===== config.mk =====
export PLATFORM = ihp-sg13g2
export DESIGN_NAME = mux4_rr_arbiter
export DESIGN_NICKNAME = d
export VERILOG_FILES = /design/src/rtl/mux4_pkg.sv /design/src/rtl/rr_pick4.sv /design/src/rtl/mux4_rr_arbiter.sv
export SDC_FILE = /design/constraint.sdc
export NUM_CORES = 1
export LEC_CHECK = 0
export ABC_AREA = 1
export BUFFER_PORTS_ARGS = -buffer_cell sg13g2_buf_2
export CAP_MARGIN = 20
export CORE_AREA = 20 20 83 86
export CTS_CLUSTER_DIAMETER = 40
export CTS_CLUSTER_SIZE = 8
export DETAILED_ROUTE_END_ITERATION = 12
export DIE_AREA = 0 0 103 106
export HOLD_SLACK_MARGIN = 0.08
export MAX_ROUTING_LAYER = Metal4
export PLACE_DENSITY = 0.76
export SKIP_LAST_GASP = 1
export SYNTH_ARGS = -nofsm -noshare
export SYNTH_HDL_FRONTEND = slang
export SYNTH_HIERARCHICAL = 1
export SYNTH_SLANG_ARGS = --single-unit

===== constraint.sdc =====
create_clock -name clk -period 2.4 [get_ports clk]
set_input_delay 0.12 -clock clk [delete_from_list [all_inputs] [get_ports clk]]
set_output_delay 0.12 -clock clk [all_outputs]
set_load 0.1 [all_outputs]

===== src/rtl/mux4_pkg.sv =====
// Shared definitions for the 4:1 mux datapath and its round-robin arbiter.
// Holds the requester count, the select encodings and the arbiter state type.
package mux4_pkg;

   localparam int NUM_REQ = 4;
   localparam int SEL_W   = 2;

   typedef enum logic {
      ARB_IDLE = 1'b0,
      ARB_BUSY = 1'b1
   } arb_state_e;

   localparam logic [SEL_W-1:0] SEL_A = 2'd0;
   localparam logic [SEL_W-1:0] SEL_B = 2'd1;
   localparam logic [SEL_W-1:0] SEL_C = 2'd2;
   localparam logic [SEL_W-1:0] SEL_D = 2'd3;

   // Convert a mux select into the matching one-hot grant vector.
   function automatic logic [NUM_REQ-1:0] sel_to_grant(input logic [SEL_W-1:0] s);
      logic [NUM_REQ-1:0] g;
      case (s)
         SEL_A:   g = 4'b0001;
         SEL_B:   g = 4'b0010;
         SEL_C:   g = 4'b0100;
         SEL_D:   g = 4'b1000;
         default: g = 4'b0000;
      endcase
      return g;
   endfunction

endpackage


===== src/rtl/rr_pick4.sv =====
// Combinational rotating-priority picker: returns the first set request
// found when searching upward (mod 4) starting at ptr.
module rr_pick4
   import mux4_pkg::*;
(
   input  logic [NUM_REQ-1:0] req,
   input  logic [SEL_W-1:0]   ptr,
   output logic               found,
   output logic [SEL_W-1:0]   idx
);

   // Walk from the farthest offset back to ptr so the nearest hit overwrites.
   // NOTE: idx gets a default before the loop so no path leaves it unassigned,
   // which is what keeps a combinational block from inferring a latch.
   always_comb begin
      found = |req;
      idx   = ptr;
      for (int k = NUM_REQ - 1; k >= 0; k--) begin
         if (req[ptr + SEL_W'(k)]) begin
            idx = ptr + SEL_W'(k);
         end
      end
   end

endmodule


===== src/rtl/mux4_rr_arbiter.sv =====
// Round-robin arbiter for the shared 4:1 mux: grants one requester per packet,
// drives sel, and steers that requester's data and handshake to the output.
module mux4_rr_arbiter
   import mux4_pkg::*;
#(
   parameter int DATA_W = 8
) (
   input  logic                      clk,
   input  logic                      rst_n,
   input  logic [NUM_REQ-1:0]        req_valid,
   input  logic [NUM_REQ*DATA_W-1:0] req_data,
   input  logic [NUM_REQ-1:0]        req_last,
   output logic [NUM_REQ-1:0]        req_ready,
   output logic                      out_valid,
   output logic [DATA_W-1:0]         out_data,
   output logic                      out_last,
   input  logic                      out_ready,
   output logic [SEL_W-1:0]          sel,
   output logic [NUM_REQ-1:0]        grant,
   output logic                      busy
);

   arb_state_e         state_q;
   arb_state_e         state_d;
   logic [SEL_W-1:0]   ptr;
   logic               pick_found;
   logic [SEL_W-1:0]   pick_idx;
   logic               pkt_done;

   rr_pick4 u_pick (
      .req   (req_valid),
      .ptr   (ptr),
      .found (pick_found),
      .idx   (pick_idx)
   );

   assign pkt_done = (state_q == ARB_BUSY) & out_valid & out_ready & out_last;

   // NOTE: sequential state uses non-blocking assignments so every register
   // samples pre-edge values regardless of statement order.
   always_ff @(posedge clk or negedge rst_n) begin
      if (!rst_n) begin
         state_q <= ARB_IDLE;
      end else begin
         state_q <= state_d;
      end
   end

   always_comb begin
      state_d = state_q;
      case (state_q)
         ARB_IDLE: if (pick_found) state_d = ARB_BUSY;
         ARB_BUSY: if (pkt_done)   state_d = ARB_IDLE;
         default:                  state_d = ARB_IDLE;
      endcase
   end

   // Grant registers; ptr moves only on packet completion, never on a grant.
   always_ff @(posedge clk or negedge rst_n) begin
      if (!rst_n) begin
         ptr   <= SEL_A;
         sel   <= SEL_A;
         grant <= '0;
         busy  <= 1'b0;
      end else if (state_q == ARB_IDLE && pick_found) begin
         sel   <= pick_idx;
         grant <= sel_to_grant(pick_idx);
         busy  <= 1'b1;
      end else if (pkt_done) begin
         ptr   <= sel + 1'b1;
         grant <= '0;
         busy  <= 1'b0;
      end
   end

   // Steering is purely combinational from the registered sel.
   always_comb begin
      out_valid = 1'b0;
      out_data  = '0;
      out_last  = 1'b0;
      req_ready = '0;
      if (state_q == ARB_BUSY) begin
         out_valid      = req_valid[sel];
         out_data       = req_data[int'(sel)*DATA_W +: DATA_W];
         out_last       = req_last[sel];
         req_ready[sel] = out_ready;
      end
   end

   a_grant_onehot : assert property (@(posedge clk) disable iff (!rst_n) $onehot0(grant));
   a_ready_onehot : assert property (@(posedge clk) disable iff (!rst_n) $onehot0(req_ready));
   a_busy_grant   : assert property (@(posedge clk) disable iff (!rst_n) busy == (grant != '0));

endmodule

===== ihp-sg13g2_excerpts/config.mk =====
# From ihp-sg13g2/config.mk (excerpt)
# A value set with ?= is a default, which the design's own settings replace.
export DONT_USE_CELLS += \
sg13g2_lgcp_1 \
sg13g2_sighold \
sg13g2_slgcp_1 \
sg13g2_dfrbp_2
export CORE_MARGIN ?= 17.5
export PLACE_DENSITY ?= 0.65
export MIN_ROUTING_LAYER    ?= Metal2
export MAX_ROUTING_LAYER    ?= Metal5

===== ihp-sg13g2_excerpts/tech.lef =====
# From ihp-sg13g2/lef/sg13g2_tech.lef (excerpt)
LAYER Metal2
  TYPE ROUTING ;
  DIRECTION VERTICAL ;
  PITCH 0.48 ;
  WIDTH 0.20 ;
END Metal2
LAYER Metal3
  TYPE ROUTING ;
  DIRECTION HORIZONTAL ;
  PITCH 0.42 ;
  WIDTH 0.20 ;
END Metal3
LAYER Metal4
  TYPE ROUTING ;
  DIRECTION VERTICAL ;
  PITCH 0.48 ;
  WIDTH 0.20 ;
END Metal4
LAYER Metal5
  TYPE ROUTING ;
  DIRECTION HORIZONTAL ;
  PITCH 0.42 ;
  WIDTH 0.20 ;
END Metal5
# From ihp-sg13g2/lef/sg13g2_stdcell.lef (excerpt)
SITE CoreSite
  CLASS CORE ;
  SIZE 0.48 BY 3.78 ;
END CoreSite

===== ihp-sg13g2_excerpts/setRC.tcl =====
# From ihp-sg13g2/setRC.tcl (excerpt)
# kohm/um and pF/um, for estimates until the routed wires are extracted.
set_layer_rc -layer Metal2 -resistance 2.53519E-03 -capacitance 1.69121E-04
set_layer_rc -layer Metal3 -resistance 1.54329E-03 -capacitance 1.82832E-04
set_layer_rc -layer Metal4 -resistance 6.31424E-04 -capacitance 1.66454E-04
set_layer_rc -layer Metal5 -resistance 6.84051E-04 -capacitance 8.57431E-05
set_wire_rc -signal -resistance 2.07259E-03 -capacitance 1.73072E-04
set_wire_rc -clock -resistance 2.48603E-03 -capacitance 1.44812E-04

===== ihp-sg13g2_excerpts/cells.lib =====
/* Excerpt of the cell library that the flow read, with its values unchanged. It holds, for a
   selection of cell families, the type with the most total area after synthesis of the first run.
   It also covers part of the worst setup path after synthesis of the first run. Delay tables are
   given for some arcs of that path, cut to the rows and columns near its slews and loads. Of an
   arc's conditions, only those that set its delay on the path are kept. The other tables are
   samples, cut to their first index points. Everything else is left out. */
/* ihp-sg13g2/lib/sg13g2_stdcell_typ_1p20V_25C.lib */
library (sg13g2_stdcell_typ_1p20V_25C) {
  delay_model : table_lookup;
  capacitive_load_unit (1,pf);
  leakage_power_unit : "1pW";
  time_unit : "1ns";
  voltage_unit : "1V";
  nom_temperature : 25;
  nom_voltage : 1.2;
  operating_conditions (sg13g2_stdcell_typ_1p20V_25C) {
    process : 1;
    temperature : 25;
    voltage : 1.2;
  }
  power_lut_template (POWER_7x7ds1) {
    variable_1 : input_transition_time;
    variable_2 : total_output_net_capacitance;
  }
  lu_table_template (TIMING_DELAY_7x7ds1) {
    variable_1 : input_net_transition;
    variable_2 : total_output_net_capacitance;
  }
  power_lut_template (passive_POWER_7x1ds1) {
    variable_1 : input_transition_time;
  }
  cell (sg13g2_a22oi_1) {
    area : 10.8486;
    cell_leakage_power : 138.865;
    pin (Y) {
      direction : "output";
      function : "!((A1*A2)+(B1*B2))";
      timing () {
        related_pin : "A1";
        timing_sense : negative_unate;
        timing_type : combinational;
        when : "(A2 * B1)";
        cell_fall (TIMING_DELAY_7x7ds1) {
          index_1 ("0.0186, 0.0966, 0.174, 0.3294");
          index_2 ("0.001, 0.0234");
          values ( \
            "0.0444888, 0.13967", \
            "0.0760862, 0.181709", \
            "0.0964667, 0.219119", \
            "0.125164, 0.278817" \
          );
        }
      }
    }
    pin (A1) {
      direction : "input";
      capacitance : 0.00310361;
    }
    pin (A2) {
      direction : "input";
      capacitance : 0.00309569;
    }
    pin (B1) {
      direction : "input";
      capacitance : 0.00303787;
    }
    pin (B2) {
      direction : "input";
      capacitance : 0.00301539;
    }
  }
  cell (sg13g2_buf_16) {
    area : 45.36;
    pin (X) {
      direction : "output";
      function : "A";
      timing () {
        related_pin : "A";
        timing_sense : positive_unate;
        timing_type : combinational;
        cell_rise (TIMING_DELAY_7x7ds1) {
          index_1 ("0.3294, 0.6408, 1.263");
          index_2 ("0.001, 0.3744");
          values ( \
            "0.153532, 0.234971", \
            "0.20233, 0.294003", \
            "0.267844, 0.375442" \
          );
        }
      }
    }
    pin (A) {
      direction : "input";
      capacitance : 0.0170499;
    }
  }
  cell (sg13g2_dfrbpq_1) {
    area : 48.9888;
    cell_leakage_power : 510.516;
    pin (Q) {
      direction : "output";
      function : "IQ";
      timing () {
        related_pin : "CLK";
        timing_sense : non_unate;
        timing_type : rising_edge;
        cell_rise (TIMING_DELAY_7x7ds1) {
          index_1 ("0.0186, 0.0966");
          index_2 ("0.0648, 0.108, 0.18, 0.3");
          values ( \
            "0.336742, 0.456284, 0.655461, 0.98727", \
            "0.374646, 0.494267, 0.693571, 1.02603" \
          );
        }
      }
    }
    pin (CLK) {
      direction : "input";
      capacitance : 0.00276968;
      internal_power () {
        rise_power (passive_POWER_7x1ds1) {
          index_1 ("0.0186, 0.0966, 0.174");
          values ( \
            "0.0110468, 0.0106605, 0.0106869" \
          );
        }
      }
    }
    pin (D) {
      direction : "input";
      capacitance : 0.00141962;
    }
    pin (RESET_B) {
      direction : "input";
      capacitance : 0.00508666;
    }
    ff (IQ,IQN) {
      clear : "RESET_B'";
      clocked_on : "CLK";
      next_state : "D";
    }
  }
  cell (sg13g2_inv_1) {
    area : 5.4432;
    pin (Y) {
      direction : "output";
      function : "!(A)";
      timing () {
        related_pin : "A";
        timing_sense : negative_unate;
        timing_type : combinational;
        cell_rise (TIMING_DELAY_7x7ds1) {
          index_1 ("0.0966, 0.174");
          index_2 ("0.0234, 0.039");
          values ( \
            "0.127379, 0.172342", \
            "0.16103, 0.211237" \
          );
        }
      }
    }
    pin (A) {
      direction : "input";
      capacitance : 0.00286745;
    }
  }
  cell (sg13g2_nand2_1) {
    area : 7.2576;
    cell_leakage_power : 81.2456;
    pin (Y) {
      direction : "output";
      function : "!(A*B)";
      timing () {
        related_pin : "A";
        timing_sense : negative_unate;
        timing_type : combinational;
        cell_fall (TIMING_DELAY_7x7ds1) {
          index_1 ("0.0186, 0.0966");
          index_2 ("0.001, 0.0234");
          values ( \
            "0.0301493, 0.124142", \
            "0.0529312, 0.165599" \
          );
        }
      }
      internal_power () {
        related_pin : "B";
        rise_power (POWER_7x7ds1) {
          index_1 ("0.0186, 0.0966");
          index_2 ("0.001, 0.0234, 0.039");
          values ( \
            "0.00191815, 0.00206323, 0.00203896", \
            "0.00176814, 0.00192937, 0.00193448" \
          );
        }
      }
    }
    pin (A) {
      direction : "input";
      capacitance : 0.00288593;
    }
    pin (B) {
      direction : "input";
      capacitance : 0.00297812;
    }
  }
  cell (sg13g2_nor2_1) {
    area : 7.2576;
    cell_leakage_power : 82.9235;
    pin (Y) {
      direction : "output";
      function : "!(A+B)";
    }
    pin (A) {
      direction : "input";
      capacitance : 0.00304068;
    }
    pin (B) {
      direction : "input";
      capacitance : 0.00291906;
    }
  }
}

* Word level (Yosys, flattened, before mapping)
Cells that the tools add are included.
Cells by class: add/subtract/negate cells 4, order comparisons 6, equal/unequal tests 3, shift-type cells 1, muxes and demuxes 30, bitwise logic cells 6, reduce and logical (&&, ||, !) cells 6
Operator list (number):
- $shiftx A32 B6 Y8 | 1
- $pmux W4 S4 | 1
- $lt A2 B3 Y1 const B | 5
- $mux W1 | 13
- $bmux W1 S2 | 6
- $mux W4 | 3
- $mux W2 | 4
- $mux W8 | 1
- $add A2 B1 Y2 const B | 2
- $add A2 B2 Y2 const B | 2
- $and A4 B4 Y4 | 1
- $eq A2 B2 Y1 const B | 2
- $reduce_or A4 Y1 | 1
- $and A1 B1 Y1 | 3
- $demux W1 S2 | 1
- $eq A2 B1 Y1 const B | 1
- $ge A2 B1 Y1 const B | 1
- $logic_and A1 B1 Y1 | 2
- $logic_not A2 Y1 | 1
- $not A1 Y1 | 2
- $pmux W1 S2 | 1
- $reduce_and A2 Y1 | 1
- $reduce_bool A2 Y1 | 1
Word-level totals: flip-flop bits (word level) 10, input port bits 43, output and inout port bits 21, word-level logic and storage cells 61

* Longest topological paths before layout
Gate-level depths: netlist of the first run.
word-level depth 10, depth in mapped cells 14, gate-level depth less buffers 13

* Cells and area by module
Netlist of the first run, hierarchy kept.
By module, submodules not included:
- mux4_rr_arbiter | times used 1, cells each 97, area each 1309.3 µm², seq. area each 489.9 µm²
- rr_pick4 | times used 1, cells each 44, area each 433.6 µm², seq. area each 0.0 µm²

* Worst setup path before layout of the first run
Ideal clock, no wire load.
path kind register -> output, from register sel[0], to output port out_data[0], data arrival time 1.628 ns, data required time 2.280 ns, setup slack 0.652 ns, cell stages (with the launch flop) 6, path buffers 1, path through dfrbpq_1 > buf_16 > nand2_1 > inv_1 > a22oi_1 > a21oi_1
Between the ends: longest elaborated chain between the ends 2
Ends and longest elaborated chain:
- from (decl) | line mux4_rr_arbiter.sv:18 | output logic [SEL_W-1:0] sel,
- from (signal assigned) | line mux4_rr_arbiter.sv:66 | sel <= pick_idx;
- $shiftx A32 B6 Y8 | line mux4_rr_arbiter.sv:84 | out_data = req_data[int'(sel)*DATA_W +: DATA_W];
- $mux W8 | line mux4_rr_arbiter.sv:82 | if (state_q == ARB_BUSY) begin
- to (decl) | line mux4_rr_arbiter.sv:15 | output logic [DATA_W-1:0] out_data,
Every way passes these cells.

* Final worst setup path of the first run
from register sel[0], to output port out_data[6]
The elaborated chain is that of the path after synthesis.

* Cells and area after synthesis of the first run, for the excerpt's cell types
Instances and area:
- dfrbpq_1 | number 10, area of all instances 489.9 µm²
- nand2_1 | number 30, area of all instances 217.7 µm²
- a22oi_1 | number 18, area of all instances 195.3 µm²
- nor2_1 | number 15, area of all instances 108.9 µm²
- buf_16 | number 2, area of all instances 90.7 µm²
- inv_1 | number 10, area of all instances 54.4 µm²
- types not in the excerpt (18) | number 56, area of all instances 586.1 µm²
- all cells | number 141, area of all instances 1743.0 µm²

* Cell delays on the worst setup path before layout of the first run
Ideal clock, no wire load.
Launch: path kind register -> output, clock arrival at the launching flip-flop 0.0000 ns
Arc by arc:
- dfrbpq_1 | arc CLK to Q, edges rise to rise, input transition 0.0000 ns, fanout 2, output load 0.1173 pF, arc delay 0.4730 ns, arrival at the output 0.4730 ns
- buf_16 | arc A to X, edges rise to rise, input transition 0.4798 ns, fanout 9, output load 0.0329 pF, arc delay 0.1845 ns, arrival at the output 0.6575 ns
- nand2_1 | arc A to Y, edges rise to fall, input transition 0.0426 ns, fanout 4, output load 0.0116 pF, arc delay 0.0843 ns, arrival at the output 0.7418 ns
- inv_1 | arc A to Y, edges fall to rise, input transition 0.1456 ns, fanout 8, output load 0.0246 pF, arc delay 0.1525 ns, arrival at the output 0.8944 ns
- a22oi_1 | arc A1 to Y, edges rise to fall, input transition 0.1263 ns, fanout 1, output load 0.0030 pF, arc delay 0.0941 ns, arrival at the output 0.9885 ns
- a21oi_1 | arc A1 to Y, edges fall to rise, input transition 0.0628 ns, fanout 1, output load 0.1000 pF, arc delay 0.6393 ns, arrival at the output 1.6278 ns
End of the path: data arrival time 1.6278 ns, data required time 2.2800 ns, setup slack 0.6522 ns

==> results of run 1 <==
stage by stage:
step / utilization (%) / instance area (µm²) / worst slack [ps] / hold WS [ps] / cells
floorplan: - / 1740 / 652 / 217 / 141
global placement: 59.4 / 2240 / 1140 / 276 / 209
detailed placement: 59.4 / 2240 / 1110 / 281 / 209
CTS: 60.1 / 2270 / 944 / 132 / 212
global route: 60.1 / 2270 / 798 / 123 / 212
finish: 60.1 / 2270 / 935 / 138 / 212
worst paths after layout:
kind                                    start  cells after the start  slack (ps)              endpoint
max                        sel[0]$_DFFE_PN0P_                      6         940           out_data[6]
min in group clk                 req_valid[1]                      4         250     state_q$_DFF_PN0_
max in group asynchronous               rst_n                      2        1990  grant[1]$_DFFE_PN0P_
min reg2reg                  busy$_DFFE_PN0P_                      2         290      busy$_DFFE_PN0P_
min                                     rst_n                      1         140      busy$_DFFE_PN0P_
max reg2reg                ptr[1]$_DFFE_PN0P_                     11        1070  grant[2]$_DFFE_PN0P_
power by group through the flow:
stage	clock network, W	logic, W	registers [W]
after floorplan	0	0.000887	0.000494
final	0.0000563	0.00119	0.000347
after CTS	0.0000589	0.00119	0.000347
after global routing	0.0000650	0.00127	0.000352
after detailed placement	0	0.00119	0.000350
after global placement	0	0.00117	0.000348
registers in the layout, summed over array words and instances, names as in the netlist:
register and count:
sel 2, busy 1, state_q 1, grant 4, ptr 2
cell type report:
class	instances	share of cell area, %
inverter	13	4.00
sequential	10	21.6
multi-input combinational	113	44.8
timing repair buffer	73	28.4
clock buffer	3	1.20
layout by cell type, fill, tap and decap left out, drive strengths merged:
cell / Yosys / layout
buf: 5 / 76
nand2: 36 / 36
a22oi: 18 / 18
nor2: 18 / 18
a21oi: 13 / 13
inv: 13 / 13
nand3: 12 / 12
dfrbpq: 10 / 10
o21ai: 5 / 5
nor3: 4 / 4
nor2b: 3 / 3
xor2: 1 / 1
xnor2: 1 / 1
and2: 1 / 1
nand2b: 1 / 1
cell families after synthesis:
kind of cell	count (synthesis)	share of synthesized area (%)
and+or+nand+nor	75	35.5
AOI/OAI and AO/OA	36	21.2
buffers and inverters	18	13.5
DFF	10	28.1
xor gates and xnor gates	2	1.67
routing by layer:
| layer | GRT usage (%) | wire [µm] |
|---|---|---|
| Metal2 | 19.8 | 2980 |
| Metal3 | 7.60 | 1730 |
| Metal4 | 0 | 291 |
| Metal5 | - | 0 |
worst max-delay path: cells and delay by family (launching register included):
kind            cells  cell delay, ps
buf+inv             3             590
simple gates        1             150
flops               1             240
compound gates      2             210
==> results.cfg, run 1 <==
[status]
status = finished, final reports clean

[synthesis]
synth-seq-area-share_pct = 28.1
yosysMostFrequentCell = nand2_1
syn-num-nets = 184
ys_warn_count = 4
synth.avg_cell_area_um2 = 12.4
synth.distinct_cells = 24
synth_area_um2 = 1740
synth-seq-cells = 10
netlist_instances = 141
yosysTopAreaCell = dfrbpq_1
synth-main-ff-cell = dfrbpq_1
synth.top_cell.area_share_pct = 28.1
synthTopCellsByArea = dfrbpq_1 28%, nand2_1 12%, a22oi_1 11%
ys_top_cells_by_count = 30 x nand2_1, 18 x a22oi_1, 15 x nor2_1

[sta]
relSlewSlack_pct = 91.0
fin_crit_ps = 1460
hold_violations = 0
rsz0062_at_grt = no
finalSetupViolCount = 0
worstMarginPinSlew_ps = 227
finalMaxSlewViolations = 0
fin_skew_ps = 1.33
final.setup.tns_ps = 0
drv_fanout = 0
fin_crit_sh_pct = 61.0
max_freq_mhz = 683

[power_and_ir_drop]
p_comb_share_pct = 74.7
seq_power_share_pct = 21.7
irDropWorstVdd_v = 0.00797
swShare_pct = 61.6
p_per_area_nw_per_um2 = 704
p_leak_nw = 105
p_int_w = 0.000614
p_total_w = 0.00160
power_frac_clock_pct = 3.5
p_switching_w = 0.000984

[global_route]
antenna_found_initial = 0
grt_pass1_wl_mm = 7.68
grt_max_degree = 9
grt_pass1_vias = 1219
grt_usage_pct = 8.96
grt_overflow = 0

[critical_path]
crit_path_top_delay_cell = dfrbpq_1
worstSetupPathType = flop to output port
crit_path_start_kind = flop
cp.required_ps = 2280
cpPeakStageDelay_ps = 240
cp_max_fo = 8
cp-end-kind = output port
crit_path_cell_trace = buf_1 -> nand2_1 -> inv_1 -> a22oi_1 -> a21oi_1 -> buf_2
cp_data_arrival_time_ps = 1340

[floorplan]
n_tap_cell = 0
dieWidth_um = 103
die_y_um = 106
row_count = 16
core_um2 = 3770
die_area_um2 = 10900
initial_core_util_pct = 46.2
boundaryPins = 64

[layout]
drive_gt1_share_pct = 38.2
area_growth_pct = 30.2
nFillCells = 223
multi_input_area_um2 = 1020
regArea_um2 = 490
insertedDiodeCount = 0
layout.nets = 257

[clock_tree]
cts.sinks = 10
clock_latency_ps = 150
htreeDepth = 1
path_clk_slew_ps = 50
cts_root_buf = buf_2
cts_tree = built
clockBufferDepth = 2
holdBufCountCts = 0
postCtsSetupRepairBufs = 0
cts_resized = 0
cts_buffers = 3

[routing]
via_per_inst = 5.75
route.detailed.drc = 0
vias = 1218
drt-pass1-iter-count = 4
wl_per_cell_um = 23.6
ant_nets = 0
drt_iter0_markers = 67
wl_mm = 5.00

[flow_run]
maxCapViolations = 0

[placement]
numPortBuffers = 63
gp_congestion = 0.643
dp_hpwl_mm = 4.33

[worst_hold_path]
hold_path_class = primary input to asynchronous set/reset pin
(Power assumes the default switching activity.)
==> run 2, diff against run 1 <==
--- a/config.mk
+++ b/config.mk
@@ -8,14 +8,14 @@
 export ABC_AREA = 1
 export BUFFER_PORTS_ARGS = -buffer_cell sg13g2_buf_2
 export CAP_MARGIN = 20
-export CORE_AREA = 20 20 83 86
+export CORE_MARGIN = 20
+export CORE_UTILIZATION = 42
 export CTS_CLUSTER_DIAMETER = 40
 export CTS_CLUSTER_SIZE = 8
 export DETAILED_ROUTE_END_ITERATION = 12
-export DIE_AREA = 0 0 103 106
 export HOLD_SLACK_MARGIN = 0.08
 export MAX_ROUTING_LAYER = Metal4
-export PLACE_DENSITY = 0.76
+export PLACE_DENSITY = 0.75
 export SKIP_LAST_GASP = 1
 export SYNTH_ARGS = -nofsm -noshare
 export SYNTH_HDL_FRONTEND = slang
==> constraint.sdc (replaced) <==
create_clock -name clk -period 1.25 [get_ports clk]
set_input_delay 0.0625 -clock clk [delete_from_list [all_inputs] [get_ports clk]]
set_output_delay 0.0625 -clock clk [all_outputs]
set_load 0.1 [all_outputs]
==> run 2 against run 1 <==
Register-to-register slack lost 970 ps. Sequential share of layout area decreased by 1.1 points. Sequential power up 110%. Via count is 0.25% lower. Clock power is 100% higher. Core utilization up 2.8 points. Global-route usage increased by 0.59 points. Critical path depth unchanged. Critical endpoint is now out_data[2]. Count of clock-buffer cells in the layout unchanged. Clock skew up 1.8 ps. Die area down 0.11%.
==> results.cfg, run 2 (synthesized netlist as in run 1, its figures left out) <==
[placement]
pre_cts_slack_ps = 21.2
dpl_cell_area_um2 = 2310
gp_congestion = 0.671
numPortBuffers = 63
dp_hpwl_mm = 4.51
dpl.cell_count = 209

[global_route]
grt_overflow = 0
grt_max_degree = 9
grt_pass1_vias = 1204
grt_usage_pct = 9.55
antenna_found_initial = 0
grt_pass1_wl_mm = 8.09

[floorplan]
n_tap_cell = 0
initial_core_util_pct = 45.2
dieWidth_um = 104
die_area_um2 = 10900
core_um2 = 3860
die_y_um = 104
boundaryPins = 64
row_count = 16

[clock_tree]
path_clk_slew_ps = 60
cts_tree = built
cts.sinks = 10
cts_buffers = 3
clockBufferDepth = 2
cts_root_buf = buf_2
clock_latency_ps = 160
htreeDepth = 1

[power_and_ir_drop]
swShare_pct = 59.9
power_frac_clock_pct = 3.5
p_int_w = 0.00131
p_switching_w = 0.00196
irDropWorstVdd_v = 0.0146
p_per_area_nw_per_um2 = 1350
p_leak_nw = 103
p_comb_share_pct = 74.6
seq_power_share_pct = 21.9

[sta]
worst_slack_ps = 85.2
max_freq_mhz = 859
worstMarginPinSlew_ps = 243
drv_fanout = 0
finalMaxSlewViolations = 0
hold_violations = 0
relSlewSlack_pct = 90.3
rsz0062_at_grt = yes
hold_slack_ps = 203
fin_crit_sh_pct = 93.2
fin_skew_ps = 3.17
finalSetupViolCount = 0
fin_crit_ps = 1160

[layout]
insertedDiodeCount = 0
nFillCells = 226
drive_gt1_share_pct = 47.9
top_regs = grant: 4 flops, ptr: 2 flops, sel: 2 flops
final_cell_area_um2 = 2430
layout.nets = 260
final_common_cell = buf_2
fin_cells = 215
multi_input_area_um2 = 1090
utilization_pct = 63.0
largest_reg_flops = 4
regArea_um2 = 497
layout_common_cells = 60 x buf_2, 28 x nand2_1, 18 x a22oi_1
regMostFlops = grant
area_growth_pct = 39.4

[critical_path]
r2r_start = ptr[0]$_DFFE_PN0P_
rrSetupSlack_ps = 100
cp_data_arrival_time_ps = 1100
cp_top_family = buffers and inverters
cp_max_fo = 8
rr_worst_depth = 12
cp-end-kind = output port
crit_path_top_delay_cell = dfrbpq_2
crit_path_cell_trace = inv_8 -> nor2_2 -> buf_1 -> a22oi_1 -> a21oi_2 -> buf_4
crit_path_start_kind = flop
cpPeakStageDelay_ps = 260
cp_num_buf_inv = 3
worstSetupPathType = flop to output port
cp.required_ps = 1190
r2r_end = grant[2]$_DFFE_PN0P_

[routing]
wl_mm = 5.38
route.detailed.drc = 0
vias = 1215
ant_nets = 0
drt-pass1-iter-count = 5
wl_per_cell_um = 25.0
via_per_inst = 5.65
drt_iter0_markers = 90

[status]
status = finished, final reports clean

[worst_hold_path]
hold_start = req_valid[1]
hold_path_class = primary input to flop
holdPathStages = 4
min_to = state_q$_DFF_PN0_

[flow_run]
maxCapViolations = 0
[run 2: cell count changes in the layout (fill, tap and decap cells not counted), sizes merged]
cell,delta
dlygate4sd3,+1
buf,+2
[run 2: area by class of cell]
type                            instances  area share, %
Clock buffer                            3           1.12
Inverter                               13           3.81
Multi-Input combinational cell        113           44.9
Sequential cell                        10           20.4
Timing Repair Buffer                   76           29.7
[run 2: repair_timing]
action | 4_1_cts | 5_1_grt
pin swaps | 0 | 1
resized for setup | 2 | 13
setup endpoints to repair | 9 | 13
setup buffers | 0 | 2
hold endpoints to repair | 2 | 0
hold buffers | 1 | 0
[run 2: power by group through the flow]
| stage | Sequential, W | Clock, W | Combinational (W) |
|---|---|---|---|
| finish | 0.000718 | 0.000115 | 0.00244 |
| global route | 0.000731 | 0.000127 | 0.00259 |
| CTS | 0.000715 | 0.000115 | 0.00233 |
| detailed placement | 0.000717 | 0 | 0.00232 |
| global placement | 0.000710 | 0 | 0.00229 |
| floorplan | 0.000955 | 0 | 0.00177 |
[run 2: how the worst max path moves through the flow]
stage | start | to | slack, ps | cells after the start
2_1_floorplan | sel[0]$_DFFE_PN0P_ | req_ready[1] | 20 | 3
3_3_place_gp | ptr[0]$_DFFE_PN0P_ | grant[2]$_DFFE_PN0P_ | 70 | 10
3_5_place_dp | ptr[0]$_DFFE_PN0P_ | grant[2]$_DFFE_PN0P_ | 20 | 11
4_1_cts | sel[0]$_DFFE_PN0P_ | out_data[3] | 20 | 6
5_1_grt | ptr[0]$_DFFE_PN0P_ | grant[2]$_DFFE_PN0P_ | -10 | 12
6_report | sel[1]$_DFFE_PN0P_ | out_data[2] | 90 | 6
[run 2: per-layer routing]
layer / vias to the layer above / GRT usage [%] / wire length [µm]
Metal1: 636 / - / -
Metal2: 554 / 21.0 / 3220
Metal3: 25 / 8.14 / 1860
Metal4: 0 / 0 / 302
Metal5: - / - / 0
[run 2: through the flow]
step | TNS (ps) | total power [W]
after floorplan | 0 | 0.00272
after global placement | 0 | 0.00300
after detailed placement | 0 | 0.00304
after CTS | 0 | 0.00316
after global routing | -9.65 | 0.00345
final | 0 | 0.00327
[run 2: worst register-to-register path, stage delays in order, from the launching register on]
cell and delay, ps:
dfrbpq_2 250, buf_1 100, xor2_1 120, nand2_1 60, nand2_1 50, nand2_2 60
nand2_2 40, nand2_2 40, nand2_1 40, nand2_2 70, inv_1 50, nand3_1 90
nand2_1 60
==> run 3, diff against run 2 <==
--- a/config.mk
+++ b/config.mk
@@ -5,17 +5,16 @@
 export SDC_FILE = /design/constraint.sdc
 export NUM_CORES = 1
 export LEC_CHECK = 0
-export ABC_AREA = 1
 export BUFFER_PORTS_ARGS = -buffer_cell sg13g2_buf_2
 export CAP_MARGIN = 20
 export CORE_MARGIN = 20
-export CORE_UTILIZATION = 42
+export CORE_UTILIZATION = 40
 export CTS_CLUSTER_DIAMETER = 40
 export CTS_CLUSTER_SIZE = 8
 export DETAILED_ROUTE_END_ITERATION = 12
 export HOLD_SLACK_MARGIN = 0.08
 export MAX_ROUTING_LAYER = Metal4
-export PLACE_DENSITY = 0.75
+export PLACE_DENSITY = 0.74
 export SKIP_LAST_GASP = 1
 export SYNTH_ARGS = -nofsm -noshare
 export SYNTH_HDL_FRONTEND = slang
==> run 3 against run 2 <==
Maximum frequency is 2.3% lower. Cell area is 6.2% higher. Count of clock-buffer cells in the layout is 1 higher. Final cell count is 22% lower. Critical path type unchanged. Largest power group unchanged. Highest routed layer unchanged.
==> results.cfg, run 3 <==
[status]
status = finished, final reports clean

[flow_run]
maxCapViolations = 0

[routing]
wl_metal3_mm = 1.70
via_per_inst = 6.11
drt_iter0_markers = 97
route.detailed.drc = 0
top_layer = Metal4
ant_nets = 0
vias = 1020
wl_per_cell_um = 30.9
route.metal4.wl_um = 232
metal2_length_mm = 3.23
drt-pass1-iter-count = 4
wl_mm = 5.16

[layout]
layout_common_cells = 57 x buf_2, 10 x o21ai_1, 10 x buf_16
top_regs = grant: 4 flops, ptr: 2 flops, sel: 2 flops
insertedDiodeCount = 0
regArea_um2 = 494
multi_input_area_um2 = 994
largest_reg_flops = 4
layout.nets = 211
final_common_cell = buf_2
area_growth_pct = 64.9
final_cell_area_um2 = 2580
regMostFlops = grant
drive_gt1_share_pct = 50.9
nFillCells = 145

[clock_tree]
cts.sinks = 10
path_clk_slew_ps = 50
cts_tree = built
clockBufferDepth = 2
cts_root_buf = buf_2
htreeDepth = 1
clock_latency_ps = 160
cts_buffers = 3

[worst_hold_path]
hold_path_class = primary input to flop

[sta]
hold_violations = 0
worstMarginPinSlew_ps = 282
rsz0062_at_grt = no
finalMaxSlewViolations = 0
relSlewSlack_pct = 88.8
drv_fanout = 0
max_freq_mhz = 839
fin_crit_sh_pct = 95.4
fin_skew_ps = 7.01
final.setup.tns_ps = 0
finalSetupViolCount = 0
fin_crit_ps = 1190

[synthesis]
synth.top_cell.area_share_pct = 31.3
syn-num-nets = 139
ys_top_cells_by_count = 10 x dfrbpq_1, 10 x nor2_1, 10 x o21ai_1
synthTopCellsByArea = dfrbpq_1 31%, mux4_1 22%, o21ai_1 5.8%
ys_warn_count = 4
synth-seq-cells = 10
synth-main-ff-cell = dfrbpq_1
netlist_instances = 96
yosysTopAreaCell = dfrbpq_1
synth-seq-area-share_pct = 31.3
synth_area_um2 = 1570
synth.distinct_cells = 25
synth.avg_cell_area_um2 = 16.3

[global_route]
grt_max_degree = 9
grt_overflow = 0
grt_pass1_wl_mm = 7.56
antenna_found_initial = 0
grt_usage_pct = 9.28
grt_pass1_vias = 1054

[power_and_ir_drop]
p_leak_nw = 90.8
p_per_area_nw_per_um2 = 1450
irDropWorstVdd_v = 0.0116
p_total_w = 0.00374

[floorplan]
die_area_um2 = 10500
initial_core_util_pct = 44.3
core_um2 = 3540
dieWidth_um = 103
n_tap_cell = 0
die_y_um = 103
row_count = 15
boundaryPins = 64

[placement]
gp_congestion = 0.672
numPortBuffers = 63
dpl_cell_area_um2 = 2530
dp_hpwl_mm = 4.57

[critical_path]
crit_path_start_kind = flop
worstSetupPathType = flop to output port
cp_max_fo = 8
cp.required_ps = 1190
cp-end-kind = output port
cp_data_arrival_time_ps = 1130
## run 3: cell types whose count changed after synthesis, sizes merged, moves of 2 or more
cell / delta
a21oi: -10
nand3: -10
a22oi: -16
nand2: -29
nand2b: +5
o21ai: +5
nand3b: +2
mux2: +4
inv: -4
mux4: +9
and2: +7
nor2: -8
nor3: -3
or2: +2
## run 3: final timing paths
| check | startpoint | end | slack [ps] | cells past startpoint |
|---|---|---|---|---|
| min in group asynchronous | rst_n | grant[0]$_DFFE_PN0P_ | 440 | 2 |
| hold / removal | req_valid[0] | sel[0]$_DFFE_PN0P_ | 280 | 6 |
| max in group asynchronous | rst_n | state_q$_DFF_PN0_ | 500 | 3 |
| hold reg to reg | grant[2]$_DFFE_PN0P_ | grant[2]$_DFFE_PN0P_ | 300 | 2 |
| setup / recovery | sel[0]$_DFFE_PN0P_ | out_data[4] | 60 | 4 |
| setup reg to reg | ptr[0]$_DFFE_PN0P_ | grant[0]$_DFFE_PN0P_ | 200 | 6 |
## run 3: cell families (layout without fill, tap and decap cells)
kind of cell | after synthesis | in the layout | share of synthesized area (%)
xor+xnor | 1 | 1 | 0.927
flops | 10 | 10 | 31.3
buf+inv | 14 | 85 | 7.65
mux | 13 | 13 | 26.5
simple gates | 42 | 42 | 23.4
compound gates | 16 | 16 | 10.2
## run 3: layer usage
metal	GRT usage, %	up-vias
Metal5	-	-
Metal4	0.229	0
Metal3	7.80	40
Metal2	20.3	487
Metal1	-	493
## run 3: what timing repair did
action                     4_1_cts  5_1_grt
setup endpoints to repair        0        0
resized for setup                0        0
setup buffers                    0        0
hold endpoints to repair         2        0
hold buffers                     1        0
## run 3: layout make-up
cell class | count | area share [%]
inverter | 9 | 1.90
sequential | 10 | 19.1
multi-input combinational | 72 | 38.5
clock buffer | 4 | 1.34
timing repair buffer | 72 | 39.1
## run 3: metrics by stage
stage / setup WS, ps / cells / hold WS, ps / util [%]
after floorplan: -36.3 / 96 / 160 / -
after global placement: 257 / 162 / 244 / 71.5
after detailed placement: 200 / 162 / 246 / 71.5
after CTS: 56.6 / 167 / 285 / 73.0
after global routing: 22.8 / 167 / 311 / 73.0
final: 57.5 / 167 / 284 / 73.0
## run 3: critical path, cell delays in order, from the launching register on
cell,delay (ps)
dfrbpq_2,240
buf_2,180
mux4_1,260
and2_2,90
buf_2,190
## run 3: power breakdown
part	switching (W)	total [W]	internal [W]
sequential	0.0000981	0.000716	0.000618
clock	0.0000667	0.000123	0.0000566
combinational	0.00165	0.00290	0.00125
